<file path="src/rtl/uart_tx_fifo_if.sv">
// Byte-stream handshake between a producer and the UART transmit FIFO.
// The master side enqueues bytes; the slave side (the FIFO) reports occupancy and drives the transmitter strobe.
interface uart_tx_fifo_if #(
    parameter int DEPTH = 16
);
    localparam int CW = $clog2(DEPTH) + 1;

    logic [7:0]    wr_d;
    logic          wr_en;
    logic [7:0]    tx_d;
    logic          tx_rdy;
    logic          full;
    logic          empty;
    logic [CW-1:0] count;
    logic          overflow;

    modport master (
        output wr_d, wr_en,
        input  tx_d, tx_rdy, full, empty, count, overflow
    );

    modport slave (
        input  wr_d, wr_en,
        output tx_d, tx_rdy, full, empty, count, overflow
    );
endinterface

</file>
<file path="src/rtl/uart_tx_fifo.sv">
// Circular-buffer FIFO that paces bytes out to a UART transmitter,
// issuing one tx_rdy strobe every GAP_CLKS cycles while data is queued.
module uart_tx_fifo #(
    parameter int DEPTH    = 16,
    parameter int GAP_CLKS = 10900
) (
    input  logic           clk,
    input  logic           rst,
    uart_tx_fifo_if.slave  bus
);
    localparam int AW = $clog2(DEPTH);
    localparam int CW = AW + 1;
    localparam int GW = $clog2(GAP_CLKS);

    typedef enum logic [1:0] {IDLE, LOAD, STROBE, WAIT} state_t;

    state_t        state;
    state_t        next_state;
    logic [7:0]    mem [DEPTH];
    logic [AW-1:0] rd_ptr;
    logic [AW-1:0] wr_ptr;
    logic [CW-1:0] count_q;
    logic [CW-1:0] count_next;
    logic          full_q;
    logic          empty_q;
    logic          overflow_q;
    logic [7:0]    tx_d_q;
    logic [GW-1:0] gap_cnt;
    logic          do_wr;
    logic          do_pop;
    logic          tx_rdy_c;

    // Full is taken from registered state, so a write racing a pop on a full FIFO is still dropped.
    assign do_wr      = bus.wr_en && !full_q;
    assign count_next = count_q + CW'(do_wr) - CW'(do_pop);

    always_comb begin
        next_state = state;
        do_pop     = 1'b0;
        tx_rdy_c   = 1'b0;
        case (state)
            IDLE: begin
                if (!empty_q) begin
                    next_state = LOAD;
                    do_pop     = 1'b1;
                end
            end
            LOAD:   next_state = STROBE;
            STROBE: begin
                tx_rdy_c   = 1'b1;
                next_state = WAIT;
            end
            WAIT: begin
                if (gap_cnt == '0) next_state = IDLE;
            end
            default: next_state = IDLE;
        endcase
    end

    always_ff @(posedge clk) begin
        if (rst) begin
            state      <= IDLE;
            rd_ptr     <= '0;
            wr_ptr     <= '0;
            count_q    <= '0;
            full_q     <= 1'b0;
            empty_q    <= 1'b1;
            overflow_q <= 1'b0;
            tx_d_q     <= '0;
            gap_cnt    <= '0;
        end else begin
            state      <= next_state;
            count_q    <= count_next;
            full_q     <= (count_next == CW'(DEPTH));
            empty_q    <= (count_next == '0);
            overflow_q <= bus.wr_en && full_q;
            if (do_wr) wr_ptr <= wr_ptr + AW'(1);
            if (do_pop) begin
                tx_d_q <= mem[rd_ptr];
                rd_ptr <= rd_ptr + AW'(1);
            end
            // STROBE, WAIT, IDLE and LOAD together span exactly GAP_CLKS cycles.
            if (state == STROBE) gap_cnt <= GW'(GAP_CLKS - 4);
            else if (state == WAIT && gap_cnt != '0) gap_cnt <= gap_cnt - GW'(1);
        end
    end

    always_ff @(posedge clk) begin
        if (!rst && do_wr) mem[wr_ptr] <= bus.wr_d;
    end

    assign bus.tx_d     = tx_d_q;
    assign bus.tx_rdy   = tx_rdy_c;
    assign bus.full     = full_q;
    assign bus.empty    = empty_q;
    assign bus.count    = count_q;
    assign bus.overflow = overflow_q;
endmodule

</file>
<file path="src/flat_wrapper.sv">
// flat-port wrapper written by rule: the top's interface ports become plain ports
module uart_tx_fifo_flat 
#(
    parameter int DEPTH    = 16,
    parameter int GAP_CLKS = 10900
)
  (clk, rst, bus_wr_d, bus_wr_en, bus_tx_d, bus_tx_rdy, bus_full, bus_empty, bus_count, bus_overflow);
  uart_tx_fifo_if #(.DEPTH(DEPTH)) bus_i ();
  input  logic clk;
  input  logic rst;
  input wire logic [$bits(bus_i.wr_d)-1:0] bus_wr_d;
  input wire logic [$bits(bus_i.wr_en)-1:0] bus_wr_en;
  output wire logic [$bits(bus_i.tx_d)-1:0] bus_tx_d;
  output wire logic [$bits(bus_i.tx_rdy)-1:0] bus_tx_rdy;
  output wire logic [$bits(bus_i.full)-1:0] bus_full;
  output wire logic [$bits(bus_i.empty)-1:0] bus_empty;
  output wire logic [$bits(bus_i.count)-1:0] bus_count;
  output wire logic [$bits(bus_i.overflow)-1:0] bus_overflow;
  assign bus_i.wr_d = bus_wr_d;
  assign bus_i.wr_en = bus_wr_en;
  assign bus_tx_d = bus_i.tx_d;
  assign bus_tx_rdy = bus_i.tx_rdy;
  assign bus_full = bus_i.full;
  assign bus_empty = bus_i.empty;
  assign bus_count = bus_i.count;
  assign bus_overflow = bus_i.overflow;
  uart_tx_fifo #(.DEPTH(DEPTH), .GAP_CLKS(GAP_CLKS)) u_core (.clk(clk), .rst(rst), .bus(bus_i));
endmodule
</file>
<file path="config.mk">
export PLATFORM = ihp-sg13g2
export DESIGN_NAME = uart_tx_fifo_flat
export DESIGN_NICKNAME = d
export VERILOG_FILES = /design/src/rtl/uart_tx_fifo_if.sv /design/src/rtl/uart_tx_fifo.sv /design/src/flat_wrapper.sv
export SDC_FILE = /design/constraint.sdc
export NUM_CORES = 1
export LEC_CHECK = 0
export ABC_CLOCK_PERIOD_IN_PS = 1200
export BUFFER_PORTS_ARGS = -buffer_cell sg13g2_buf_2
export CORE_ASPECT_RATIO = 0.5
export CORE_MARGIN = 25
export CORE_UTILIZATION = 55
export DETAILED_ROUTE_END_ITERATION = 12
export GPL_TIMING_DRIVEN = 0
export PLACE_DENSITY = 0.85
export SKIP_CTS_REPAIR_TIMING = 1
export SLEW_MARGIN = 20
export SYNTH_ARGS = -nofsm -noshare
export SYNTH_HDL_FRONTEND = slang
export SYNTH_SLANG_ARGS = --single-unit
</file>
<file path="constraint.sdc">
create_clock -name clk -period 1.2 [get_ports clk]
set_input_delay 0.18 -clock clk [delete_from_list [all_inputs] [get_ports clk]]
set_output_delay 0.18 -clock clk [all_outputs]
set_load 0.1 [all_outputs]
</file>
======== Yosys cells after proc, flatten, opt, wreduce, memory -nomap -nowiden ========
Memories as Yosys holds them, arrays and structs flattened. A register that Yosys moved wholly into a read port is not among the register bits.
Cells that the tools add are included.
operators by class
  eq/ne operators ......................... 6
  reduce and logical (&&, ||, !) cells .... 13
  add/subtract/negate cells ............... 5
  mux-type cells .......................... 10
operator list
  operator                                                               count
  14-bit 2-to-1 mux                                                      2
  14-bit logical NOT                                                     1
  14-bit nonzero test                                                    1
  14-bit by 1-bit subtractor with 14-bit output (second input constant)  1
  4-bit by 1-bit adder with 4-bit output (second input constant)         2
  2-bit one-hot mux with 4 select lines                                  1
  5-bit by 1-bit adder with 5-bit output                                 1
  5-bit == test (second input constant)                                  1
  5-bit logical NOT                                                      1
  1-bit 2-to-1 mux                                                       5
  5-bit by 1-bit subtractor with 5-bit output                            1
  2-bit == test (second input constant)                                  2
  1-bit logical AND                                                      4
  2-bit 2-to-1 mux                                                       2
  2-bit by 1-bit == test with 1-bit output (second input constant)       1
  1-bit logical NOT                                                      2
  2-bit logical NOT                                                      1
  2-bit by 1-bit != test with 1-bit output (second input constant)       1
  2-bit != test (second input constant)                                  1
  2-bit AND reduction                                                    1
  2-bit nonzero test                                                     1
  2-bit OR reduction                                                     1
word-level totals
  register bits after elaboration ......... 32
  output and inout bits ................... 17
  memories kept ........................... 1
  word-level logic and storage cells ...... 44
  input port bits ......................... 11
  bits in writable memories ............... 128
memories
  name        words  width  rd ports  clocked after Yosys merged registers in  write ports  line                source
  u_core.mem  16     8      1         1                                        1            uart_tx_fifo.sv:19  logic [7:0] mem [DEPTH];

======== Logic depth before layout (Yosys ltp) ========
Gate-level depths: netlist of the first run.
  word-level depth ........................ 5
  mapped depth ............................ 7
  gate-level depth less buffers ........... 5

======== Worst setup path after synthesis of the first run ========
Ideal clock, no wire load.
  kind .................................... flip-flop to flip-flop
  from .................................... register u_core.state[1]
  to ...................................... register u_core.gap_cnt[12]
  period minus slack after synthesis ...... 1,665 ps
  path buffers ............................ 2
  setup slack ............................. -465 ps
  arrival ................................. 1,546 ps
  cell stages (with the launch flop) ...... 8
  cells stage by stage .................... dfrbpq_1 buf_8 inv_1 nor2_1 or2_1 buf_1 nor3_1 a21o_1
on the way
  cells in the longest elaborated chain, start to end .. 2
RTL lines
  element                                                            line                                    source
  start: declaration                                                 uart_tx_fifo.sv:17                      state_t state;
  start signal: assignment                                           uart_tx_fifo.sv:72                      state <= next_state;
  2-bit == test, on equally long branches                            uart_tx_fifo.sv:83, uart_tx_fifo.sv:84
  2-bit OR reduction (no line) or 1-bit logical AND (tied branches)  --
  end signal: assignment                                             uart_tx_fifo.sv:83                      if (state == STROBE) gap_cnt <= GW'(GAP_CLKS - 4);
  end signal: assignment                                             uart_tx_fifo.sv:84                      else if (state == WAIT && gap_cnt != '0) gap_cnt <= gap_cnt - GW'(1);
  end: declaration                                                   uart_tx_fifo.sv:28                      logic [GW-1:0] gap_cnt;
Parallel ways exist; a longest one is shown, timed or not.
A chain may end at the register's enable or synchronous reset.

======== Worst setup path after layout of the first run ========
  from .................................... register u_core.state[1]
  to ...................................... register u_core.full_q (netlist: u_core.bus.full)
on the way
  cells in the longest elaborated chain, start to end .. 4
RTL lines
  element                                      line                source
  2-bit logical NOT                            uart_tx_fifo.sv:41  case (state)
  1-bit 2-to-1 mux                             uart_tx_fifo.sv:41
  5-bit by 1-bit subtractor with 5-bit output  uart_tx_fifo.sv:35  assign count_next = count_q + CW'(do_wr) - CW'(do_pop);
  5-bit == test                                uart_tx_fifo.sv:74  full_q <= (count_next == CW'(DEPTH));
  end signal: assignment                       uart_tx_fifo.sv:74
  end: declaration                             uart_tx_fifo.sv:24  logic full_q;
No other way between the ends.

==> reports/metrics.cfg, run 1 <==
[run_status]
status = complete, but fails checks
violations = fanout limit, setup timing

[worst_setup_path]
arrival_ns = 1.49
critPathMaxFanout = 3
worstPathRequired_ns = 1.43
crit_type = reg -> reg
timing.critical_path.from_type = flip-flop
rr_endpoint = u_core.bus.full
rrSetupSlack_ns = -0.05
r2r_start = u_core.state[1]
r2r_cells = 8
crit_path_start = u_core.state[1]
critPathCaptureType = flip-flop

[route]
wl_metal2_um = 16300
wl_metal3_um = 12000
firstDrtPassIters = 4
drt_iter0_drc = 264
via_count = 5466
vias_per_cell = 6.20
metal4_length_um = 1120
drc = 0
detail-route-antenna-nets = 0
routedWlPerCell_um = 33.4
totalWireLength_um = 29400

[logic_synthesis]
yosysMostFrequentCell = dfrbpq_1
syn_area_um2 = 14300
yosysWarnings = 1
yosysSeqAreaShare = 0.574
postSynthCellCount = 576
synth_ff_type = dfrbpq_1
synthDominantCellAreaShare = 0.574
ys_top_cells_by_area = dfrbpq_1, mux2_1, mux4_1
synth_top_area_cell = dfrbpq_1
synthDistinctLibCells = 33
ys_ff_latch = 168
synthTopCellsByCount = dfrbpq_1, mux2_1, mux4_1
synth.avg_cell_area_um2 = 24.9

[hold_path]
worstHoldStart = bus_wr_d[5]
whs_endpoint = u_core.mem[2][5]
hold_depth = 2
min_path_type = in -> reg

[floorplan]
rows = 29
die_area_um2 = 45700
die_h_um = 164
start_util = 0.575
fp.dieW_um = 278
ioPinCount = 28
coreArea_um2 = 24900
tap_cells = 0

[sta]
finalSetupTns_ns = -0.259
max_freq_mhz = 799
worst_pin_slew_ns = 0.257
drv_slew = 0
finClkSkew_ns = 0.00578
fanout_violations = 1
setup_slack_ns = -0.0523
fin_crit_sh = 1.04
rsz0062_at_grt = yes
slew_headroom = 0.898
hold_ws_ns = 0.0915
finalSetupViolations = 17
hold_violations = 0
min_period_ns = 1.25

[clocking]
clk_pin_slew_ns = 0.03
clock-sinks = 168
clk_root_buffer_cell = buf_8
clk_path_buf_depth = 3
insertion_delay_ns = 0.37
cts_max_level = 5
cts_tree = built
numCtsBuffers = 49

[layout]
antenna_cells = 0
fillers = 872
drive_gt1_frac = 0.178
fin_nets = 886
syn_to_final_growth_pct = 28.7
final_util = 0.740
stdcell_count = 881

[power]
peakVddDrop_mv = 9.03
power.leakage_nw = 578
p_per_area_nw_per_um2 = 1030

[placement]
pre_cts_slack_ns = -0.466
hpwl_um = 18600
gp_congestion = 0.466
dp.cells = 788
io_buffers = 19

[global_route]
overflow = 0
grt_max_degree = 17
grt_pass1_vias = 5433
grt_pass1_wl_um = 38800
grt_usage = 0.0743
antenna_found_initial = 0

[flow_run]
drv_cap = 0

==> worst max-delay path, cell delays in order (launching register included) <==
cell	delay, ns
dfrbpq_2	0.20
buf_16	0.08
or3_1	0.17
buf_8	0.09
buf_16	0.07
nor3_2	0.12
a22oi_1	0.14
xor2_1	0.14
nor3_1	0.11
==> worst max-delay path by stage <==
stage          slack (ns)                  to  depth (start not counted)
3_5_place_dp        -0.47  u_core.bus.tx_d[7]                          7
2_1_floorplan      -0.006  u_core.gap_cnt[12]                          7
3_3_place_gp        -0.18  u_core.bus.tx_d[7]                          6
4_1_cts             -0.48  u_core.bus.tx_d[0]                          7
5_1_grt             -0.13     u_core.bus.full                          8
6_report            -0.05     u_core.bus.full                          8
==> area by class of cell <==
cell class | instances | area (um^2) | area share
Sequential cell | 168 | 8240 | 0.446
Multi-Input combinational cell | 341 | 5640 | 0.306
Clock buffer | 49 | 1500 | 0.0815
Tie cell | 168 | 1220 | 0.0660
Timing Repair Buffer | 85 | 1010 | 0.0544
Buffer | 54 | 762 | 0.0413
Inverter | 8 | 49.0 | 0.00265
Clock inverter | 8 | 43.5 | 0.00236
==> sequential cells by signal, indices dropped and copies added (netlist names) <==
name / count
u_core.bus.overflow: 1
u_core.bus.empty: 1
u_core.wr_ptr: 4
u_core.rd_ptr: 4
u_core.gap_cnt: 14
u_core.bus.tx_d: 8
u_core.state: 2
u_core.bus.count: 5
u_core.mem: 128
u_core.bus.full: 1
==> per-stage QoR <==
step | total power (W) | instance area (um^2)
after detailed placement | 0.0126 | 16000
after global placement | 0.0124 | 15800
final | 0.0191 | 18500
after CTS | 0.0184 | 17500
after global routing | 0.0197 | 18500
after floorplan | 0.0118 | 15600
==> placed cells by master (no fill, tap or decap), drive strengths merged, types with 6 or more instances in the layout <==
cell / instances
a21oi: 18
dfrbpq: 168
xor2: 14
buf: 187
nor2: 35
nor3: 17
nor2b: 6
xnor2: 6
nand3: 9
tiehi: 168
o21ai: 8
nand2: 29
inv: 16
mux4: 40
mux2: 129
==> per-layer routing <==
| metal | track usage | part of all wire | up-vias |
|---|---|---|---|
| Metal1 | - | - | 2674 |
| Metal2 | 0.187 | 0.55 | 2615 |
| Metal3 | 0.118 | 0.41 | 175 |
| Metal4 | 0.000676 | 0.038 | 2 |
| Metal5 | 0 | 0.00048 | - |
==> where the power goes <==
part           internal [W]  switching (W)
combinational       0.00195        0.00217
sequential          0.00874       0.000374
clock               0.00397        0.00190
total                0.0147        0.00444
==> cell families (layout without fill, tap and decap cells) <==
| family | Yosys count | after routing | share of synthesized area |
|---|---|---|---|
| XOR/XNOR | 20 | 20 | 0.0202 |
| AO/OA/AOI/OAI | 32 | 32 | 0.0218 |
| AND/OR/NAND/NOR | 120 | 120 | 0.0758 |
| other | 1 | 168 | 0.000506 |
| buffers and inverters | 66 | 204 | 0.0383 |
| multiplexers | 169 | 169 | 0.269 |
| flip-flops | 168 | 168 | 0.574 |
Note: power is estimated with default switching activity, not from simulation.
==> run 2: changes to the inputs <==
--- a/config.mk
+++ b/config.mk
@@ -18,3 +18,4 @@
 export SYNTH_ARGS = -nofsm -noshare
 export SYNTH_HDL_FRONTEND = slang
 export SYNTH_SLANG_ARGS = --single-unit
+export TNS_END_PERCENT = 20
==> run 2 against run 1 <==
- the run still ends with fanout limit, setup timing unresolved
- setup slack worse by 0.10 ns
- maximum frequency down 7.4%
- non-clock buffer count up 5
- first-iteration DRC count up 13%
- critical path type unchanged
- highest routed layer unchanged
==> reports/metrics.cfg, run 2 (synthesis results as in run 1) <==
[sta]
hold_violations = 0
finClkSkew_ns = 0.00700
max_freq_mhz = 739
fin_crit_sh = 1.13
fanout_violations = 1
finalSetupViolations = 31
min_period_ns = 1.35
setup_slack_ns = -0.153
hold_ws_ns = 0.0868
drv_slew = 0
slew_headroom = 0.894
rsz0062_at_grt = yes
finalSetupTns_ns = -0.883
worst_pin_slew_ns = 0.266

[placement]
hpwl_um = 18400
io_buffers = 19
place_area_um2 = 16000
gp_congestion = 0.466

[global_route]
grt_max_degree = 17
overflow = 0
grt_pass1_vias = 5408
antenna_found_initial = 0
grt_pass1_wl_um = 39200
grt_usage = 0.0748

[route]
firstDrtPassIters = 4
drc = 0
drt_iter0_drc = 297
totalWireLength_um = 28100
via_count = 5410
vias_per_cell = 6.11
routedWlPerCell_um = 31.7
detail-route-antenna-nets = 0

[worst_setup_path]
cp_cell_sequence = buf_16, or3_1, buf_8, buf_16, and4_1, buf_1, buf_1, a221oi_1, o21ai_1
critPathMaxFanout = 5
critPathCaptureType = flip-flop
worstPathRequired_ns = 1.44
max_stage_delay_ns = 0.20
critPathBufInv = 5
crit_family = buffers and inverters
cpMaxStageDelayCell = dfrbpq_2
rrSetupSlack_ns = -0.15
crit_type = reg -> reg
arrival_ns = 1.60
timing.critical_path.from_type = flip-flop

[power]
p_int_w = 0.0147
p_per_area_nw_per_um2 = 1040
p_comb_frac = 0.219
peakVddDrop_mv = 8.45
pwr-share-clk = 0.307
pwr-share-seq = 0.474
fin_total_pwr_w = 0.0192
switching_share = 0.232
power_switching_w = 0.00445
power.leakage_nw = 579

[floorplan]
fp.dieW_um = 278
coreArea_um2 = 24900
ioPinCount = 28
die_area_um2 = 45700
die_h_um = 164
start_util = 0.575
tap_cells = 0
rows = 29

[clocking]
cts_max_level = 5
cts_tree = built
insertion_delay_ns = 0.37
clk_pin_slew_ns = 0.03
numCtsBuffers = 49
clk_path_buf_depth = 3
clock-sinks = 168
clk_root_buffer_cell = buf_8

[run_status]
status = complete, but fails checks
violations = fanout limit, setup timing

[layout]
fin_area_um2 = 18500
syn_to_final_growth_pct = 28.7
fin_nets = 891
drive_gt1_frac = 0.178
antenna_cells = 0
final_common_cell = tiehi
largest_register_ffs = 128
largest_register = u_core.mem
layout_common_cells = tiehi, dfrbpq_1, mux2_1

[flow_run]
drv_cap = 0

[hold_path]
min_path_type = in -> reg

-- run 2: metrics by stage --
stage               utilization  setup WS, ns  std cells
finish                    0.740        -0.153        886
floorplan                     -      -0.00644        743
detailed placement        0.640        -0.466        788
global route              0.740        -0.241        886
global placement          0.632        -0.153        762
CTS                       0.702        -0.487        845
-- run 2: layout make-up --
cell class	count	area [um^2]
fill	872	6480
clock inverter	8	43.5
sequential	168	8250
multi-input combinational	341	5600
tie	168	1220
timing repair buffer	88	1080
inverter	8	45.4
buffer	56	720
clock buffer	49	1500
-- run 2: worst register-to-register path: cells and delay by family, from the launching register on --
family                 cells  stage delay (ns)
buffers and inverters      5             0.41
flip-flops                 1             0.20
AO/OA/AOI/OAI              2             0.32
AND/OR/NAND/NOR            2             0.29
-- run 2: per-layer routing --
| metal | routed length, um | vias up | track usage |
|---|---|---|---|
| Metal1 | - | 2687 | - |
| Metal2 | 15500 | 2554 | 0.187 |
| Metal3 | 11800 | 165 | 0.120 |
| Metal4 | 803 | 4 | 0 |
| Metal5 | 45 | - | 0 |
-- run 2: path summary, 6_finish.rpt --
check,end,depth (start not counted),startpoint
max reg2reg,u_core.bus.empty,9,u_core.state[1]
min,u_core.mem[14][4],2,bus_wr_d[4]
min reg2reg,u_core.bus.tx_d[1],2,u_core.bus.tx_d[1]
max,u_core.bus.empty,9,u_core.state[1]
-- run 2: power groups by stage --
| stage | clock network, W | registers [W] | logic (W) |
|---|---|---|---|
| detailed placement | 0 | 0.00913 | 0.00347 |
| floorplan | 0 | 0.00963 | 0.00215 |
| global placement | 0 | 0.00909 | 0.00332 |
| global route | 0.00614 | 0.00914 | 0.00444 |
| finish | 0.00588 | 0.00908 | 0.00420 |
| CTS | 0.00586 | 0.00907 | 0.00351 |
==> run 3: changes to the inputs <==
--- a/config.mk
+++ b/config.mk
@@ -9,10 +9,11 @@
 export BUFFER_PORTS_ARGS = -buffer_cell sg13g2_buf_2
 export CORE_ASPECT_RATIO = 0.5
 export CORE_MARGIN = 25
-export CORE_UTILIZATION = 55
+export CORE_UTILIZATION = 56
+export CTS_BUF_LIST = sg13g2_buf_8
 export DETAILED_ROUTE_END_ITERATION = 12
 export GPL_TIMING_DRIVEN = 0
-export PLACE_DENSITY = 0.85
+export PLACE_DENSITY = 0.79
 export SKIP_CTS_REPAIR_TIMING = 1
 export SLEW_MARGIN = 20
 export SYNTH_ARGS = -nofsm -noshare
==> run 3 against run 2 <==
- the run still ends with fanout limit, setup timing unresolved
- die area shrank 1.4%
- wire length shrank 12%
- global-route usage shrank 0.51 points
- critical path type unchanged
- highest routed layer unchanged
==> reports/metrics.cfg, run 3 (synthesis results as in run 1) <==
[layout]
layout_common_cells = tiehi, dfrbpq_1, mux2_1
final_common_cell = tiehi
largest_register = u_core.mem
largest_register_ffs = 128
drive_gt1_frac = 0.176
antenna_cells = 0
fin_nets = 879
syn_to_final_growth_pct = 25.7

[sta]
finClkSkew_ns = 0.00535
min_period_ns = 1.30
fanout_violations = 1
slew_headroom = 0.883
setup_slack_ns = -0.0972
max_freq_mhz = 771
rsz0062_at_grt = yes
drv_slew = 0
worst_pin_slew_ns = 0.293
hold_violations = 0
finalSetupViolations = 34
fin_crit_sh = 1.08
hold_ws_ns = 0.0700

[placement]
io_buffers = 19
hpwl_um = 18000
gp_congestion = 0.477

[floorplan]
fp.dieW_um = 276
coreArea_um2 = 24700
die_h_um = 163
rows = 29
start_util = 0.580
tap_cells = 0
die_area_um2 = 45100
ioPinCount = 28

[power]
peakVddDrop_mv = 13.1
power.leakage_nw = 569
fin_total_pwr_w = 0.0177
p_per_area_nw_per_um2 = 984

[clocking]
clock-sinks = 168
insertion_delay_ns = 0.30
cts_tree = built
numCtsBuffers = 49
clk_path_buf_depth = 3
clk_root_buffer_cell = buf_8
clk_pin_slew_ns = 0.03
cts_max_level = 5

[route]
firstDrtPassIters = 4
vias_per_cell = 5.70
totalWireLength_um = 24800
via_count = 4986
routedWlPerCell_um = 28.3
drc = 0
drt_iter0_drc = 232
detail-route-antenna-nets = 0

[run_status]
status = complete, but fails checks
violations = fanout limit, setup timing

[global_route]
overflow = 0
grt_pass1_vias = 5295
grt_pass1_wl_um = 36600
grt_use_metal3 = 0.122
grt_usage = 0.0697
use_metal2 = 0.161
use_metal4 = 0
grt_max_degree = 17
antenna_found_initial = 0
grt.busiest_layer = Metal2

[hold_path]
min_path_type = in -> reg

[worst_setup_path]
arrival_ns = 1.48
critPathCaptureType = flip-flop
crit_type = reg -> reg
worstPathRequired_ns = 1.38
rrSetupSlack_ns = -0.1
timing.critical_path.from_type = flip-flop
critPathMaxFanout = 8

[flow_run]
drv_cap = 0

-- run 3: cell count changes in the layout (fill, tap and decap cells not counted), moves of 3 or more --
| cell | before | now |
|---|---|---|
| buf_2 | 38 | 26 |
| buf_16 | 22 | 6 |
| buf_8 | 55 | 69 |
| nand2_2 | 4 | 8 |
| buf_4 | 12 | 15 |
| nand2_1 | 25 | 21 |
-- run 3: metal layers --
metal	vias to the layer above	share of wire	wire length [um]
Metal5	-	0.00053	13
Metal1	2656	-	-
Metal3	76	0.47	11600
Metal2	2252	0.52	12800
Metal4	2	0.014	354
-- run 3: path summary, 6_finish.rpt --
| path | start | endpoint | depth (start not counted) |
|---|---|---|---|
| setup reg to reg | u_core.bus.full | u_core.mem[5][1] | 7 |
| setup / recovery | u_core.bus.full | u_core.mem[5][1] | 7 |
| hold / removal | bus_wr_en | u_core.bus.overflow | 2 |
| hold reg to reg | u_core.bus.tx_d[6] | u_core.bus.tx_d[6] | 2 |
-- run 3: area by class of cell --
type,count,area (um^2)
tie,168,1220
multi-input combinational,341,5640
buffer,55,726
fill,936,6710
inverter,8,45.4
timing repair buffer,77,943
sequential,168,8240
clock inverter,9,49.0
clock buffer,49,1160
-- run 3: stage by stage --
step / worst slack (ns) / cell area (um^2) / TNS, ns / std cells / utilization
global placement: -0.181 / 15800 / -5.50 / 762 / 0.637
finish: -0.0972 / 18000 / -1.60 / 875 / 0.729
detailed placement: -0.460 / 16000 / -18.55 / 788 / 0.645
global route: -0.177 / 18000 / -6.38 / 875 / 0.729
CTS: -0.466 / 17200 / -19.45 / 846 / 0.694
floorplan: -0.00644 / 15600 / -0.0165 / 743 / -
-- run 3: power by group --
part | total [W] | internal, W | switching (W)
logic | 0.00396 | 0.00190 | 0.00206
registers | 0.00907 | 0.00874 | 0.000332
clock network | 0.00470 | 0.00301 | 0.00169
-- run 3: worst max-delay path: stages (launching register included) --
cell and delay [ns]:
dfrbpq_2 0.20, nand2b_2 0.17, nor2_2 0.09, nand3_1 0.14, buf_4 0.14, nor2_1 0.13
buf_8 0.14, mux2_1 0.17
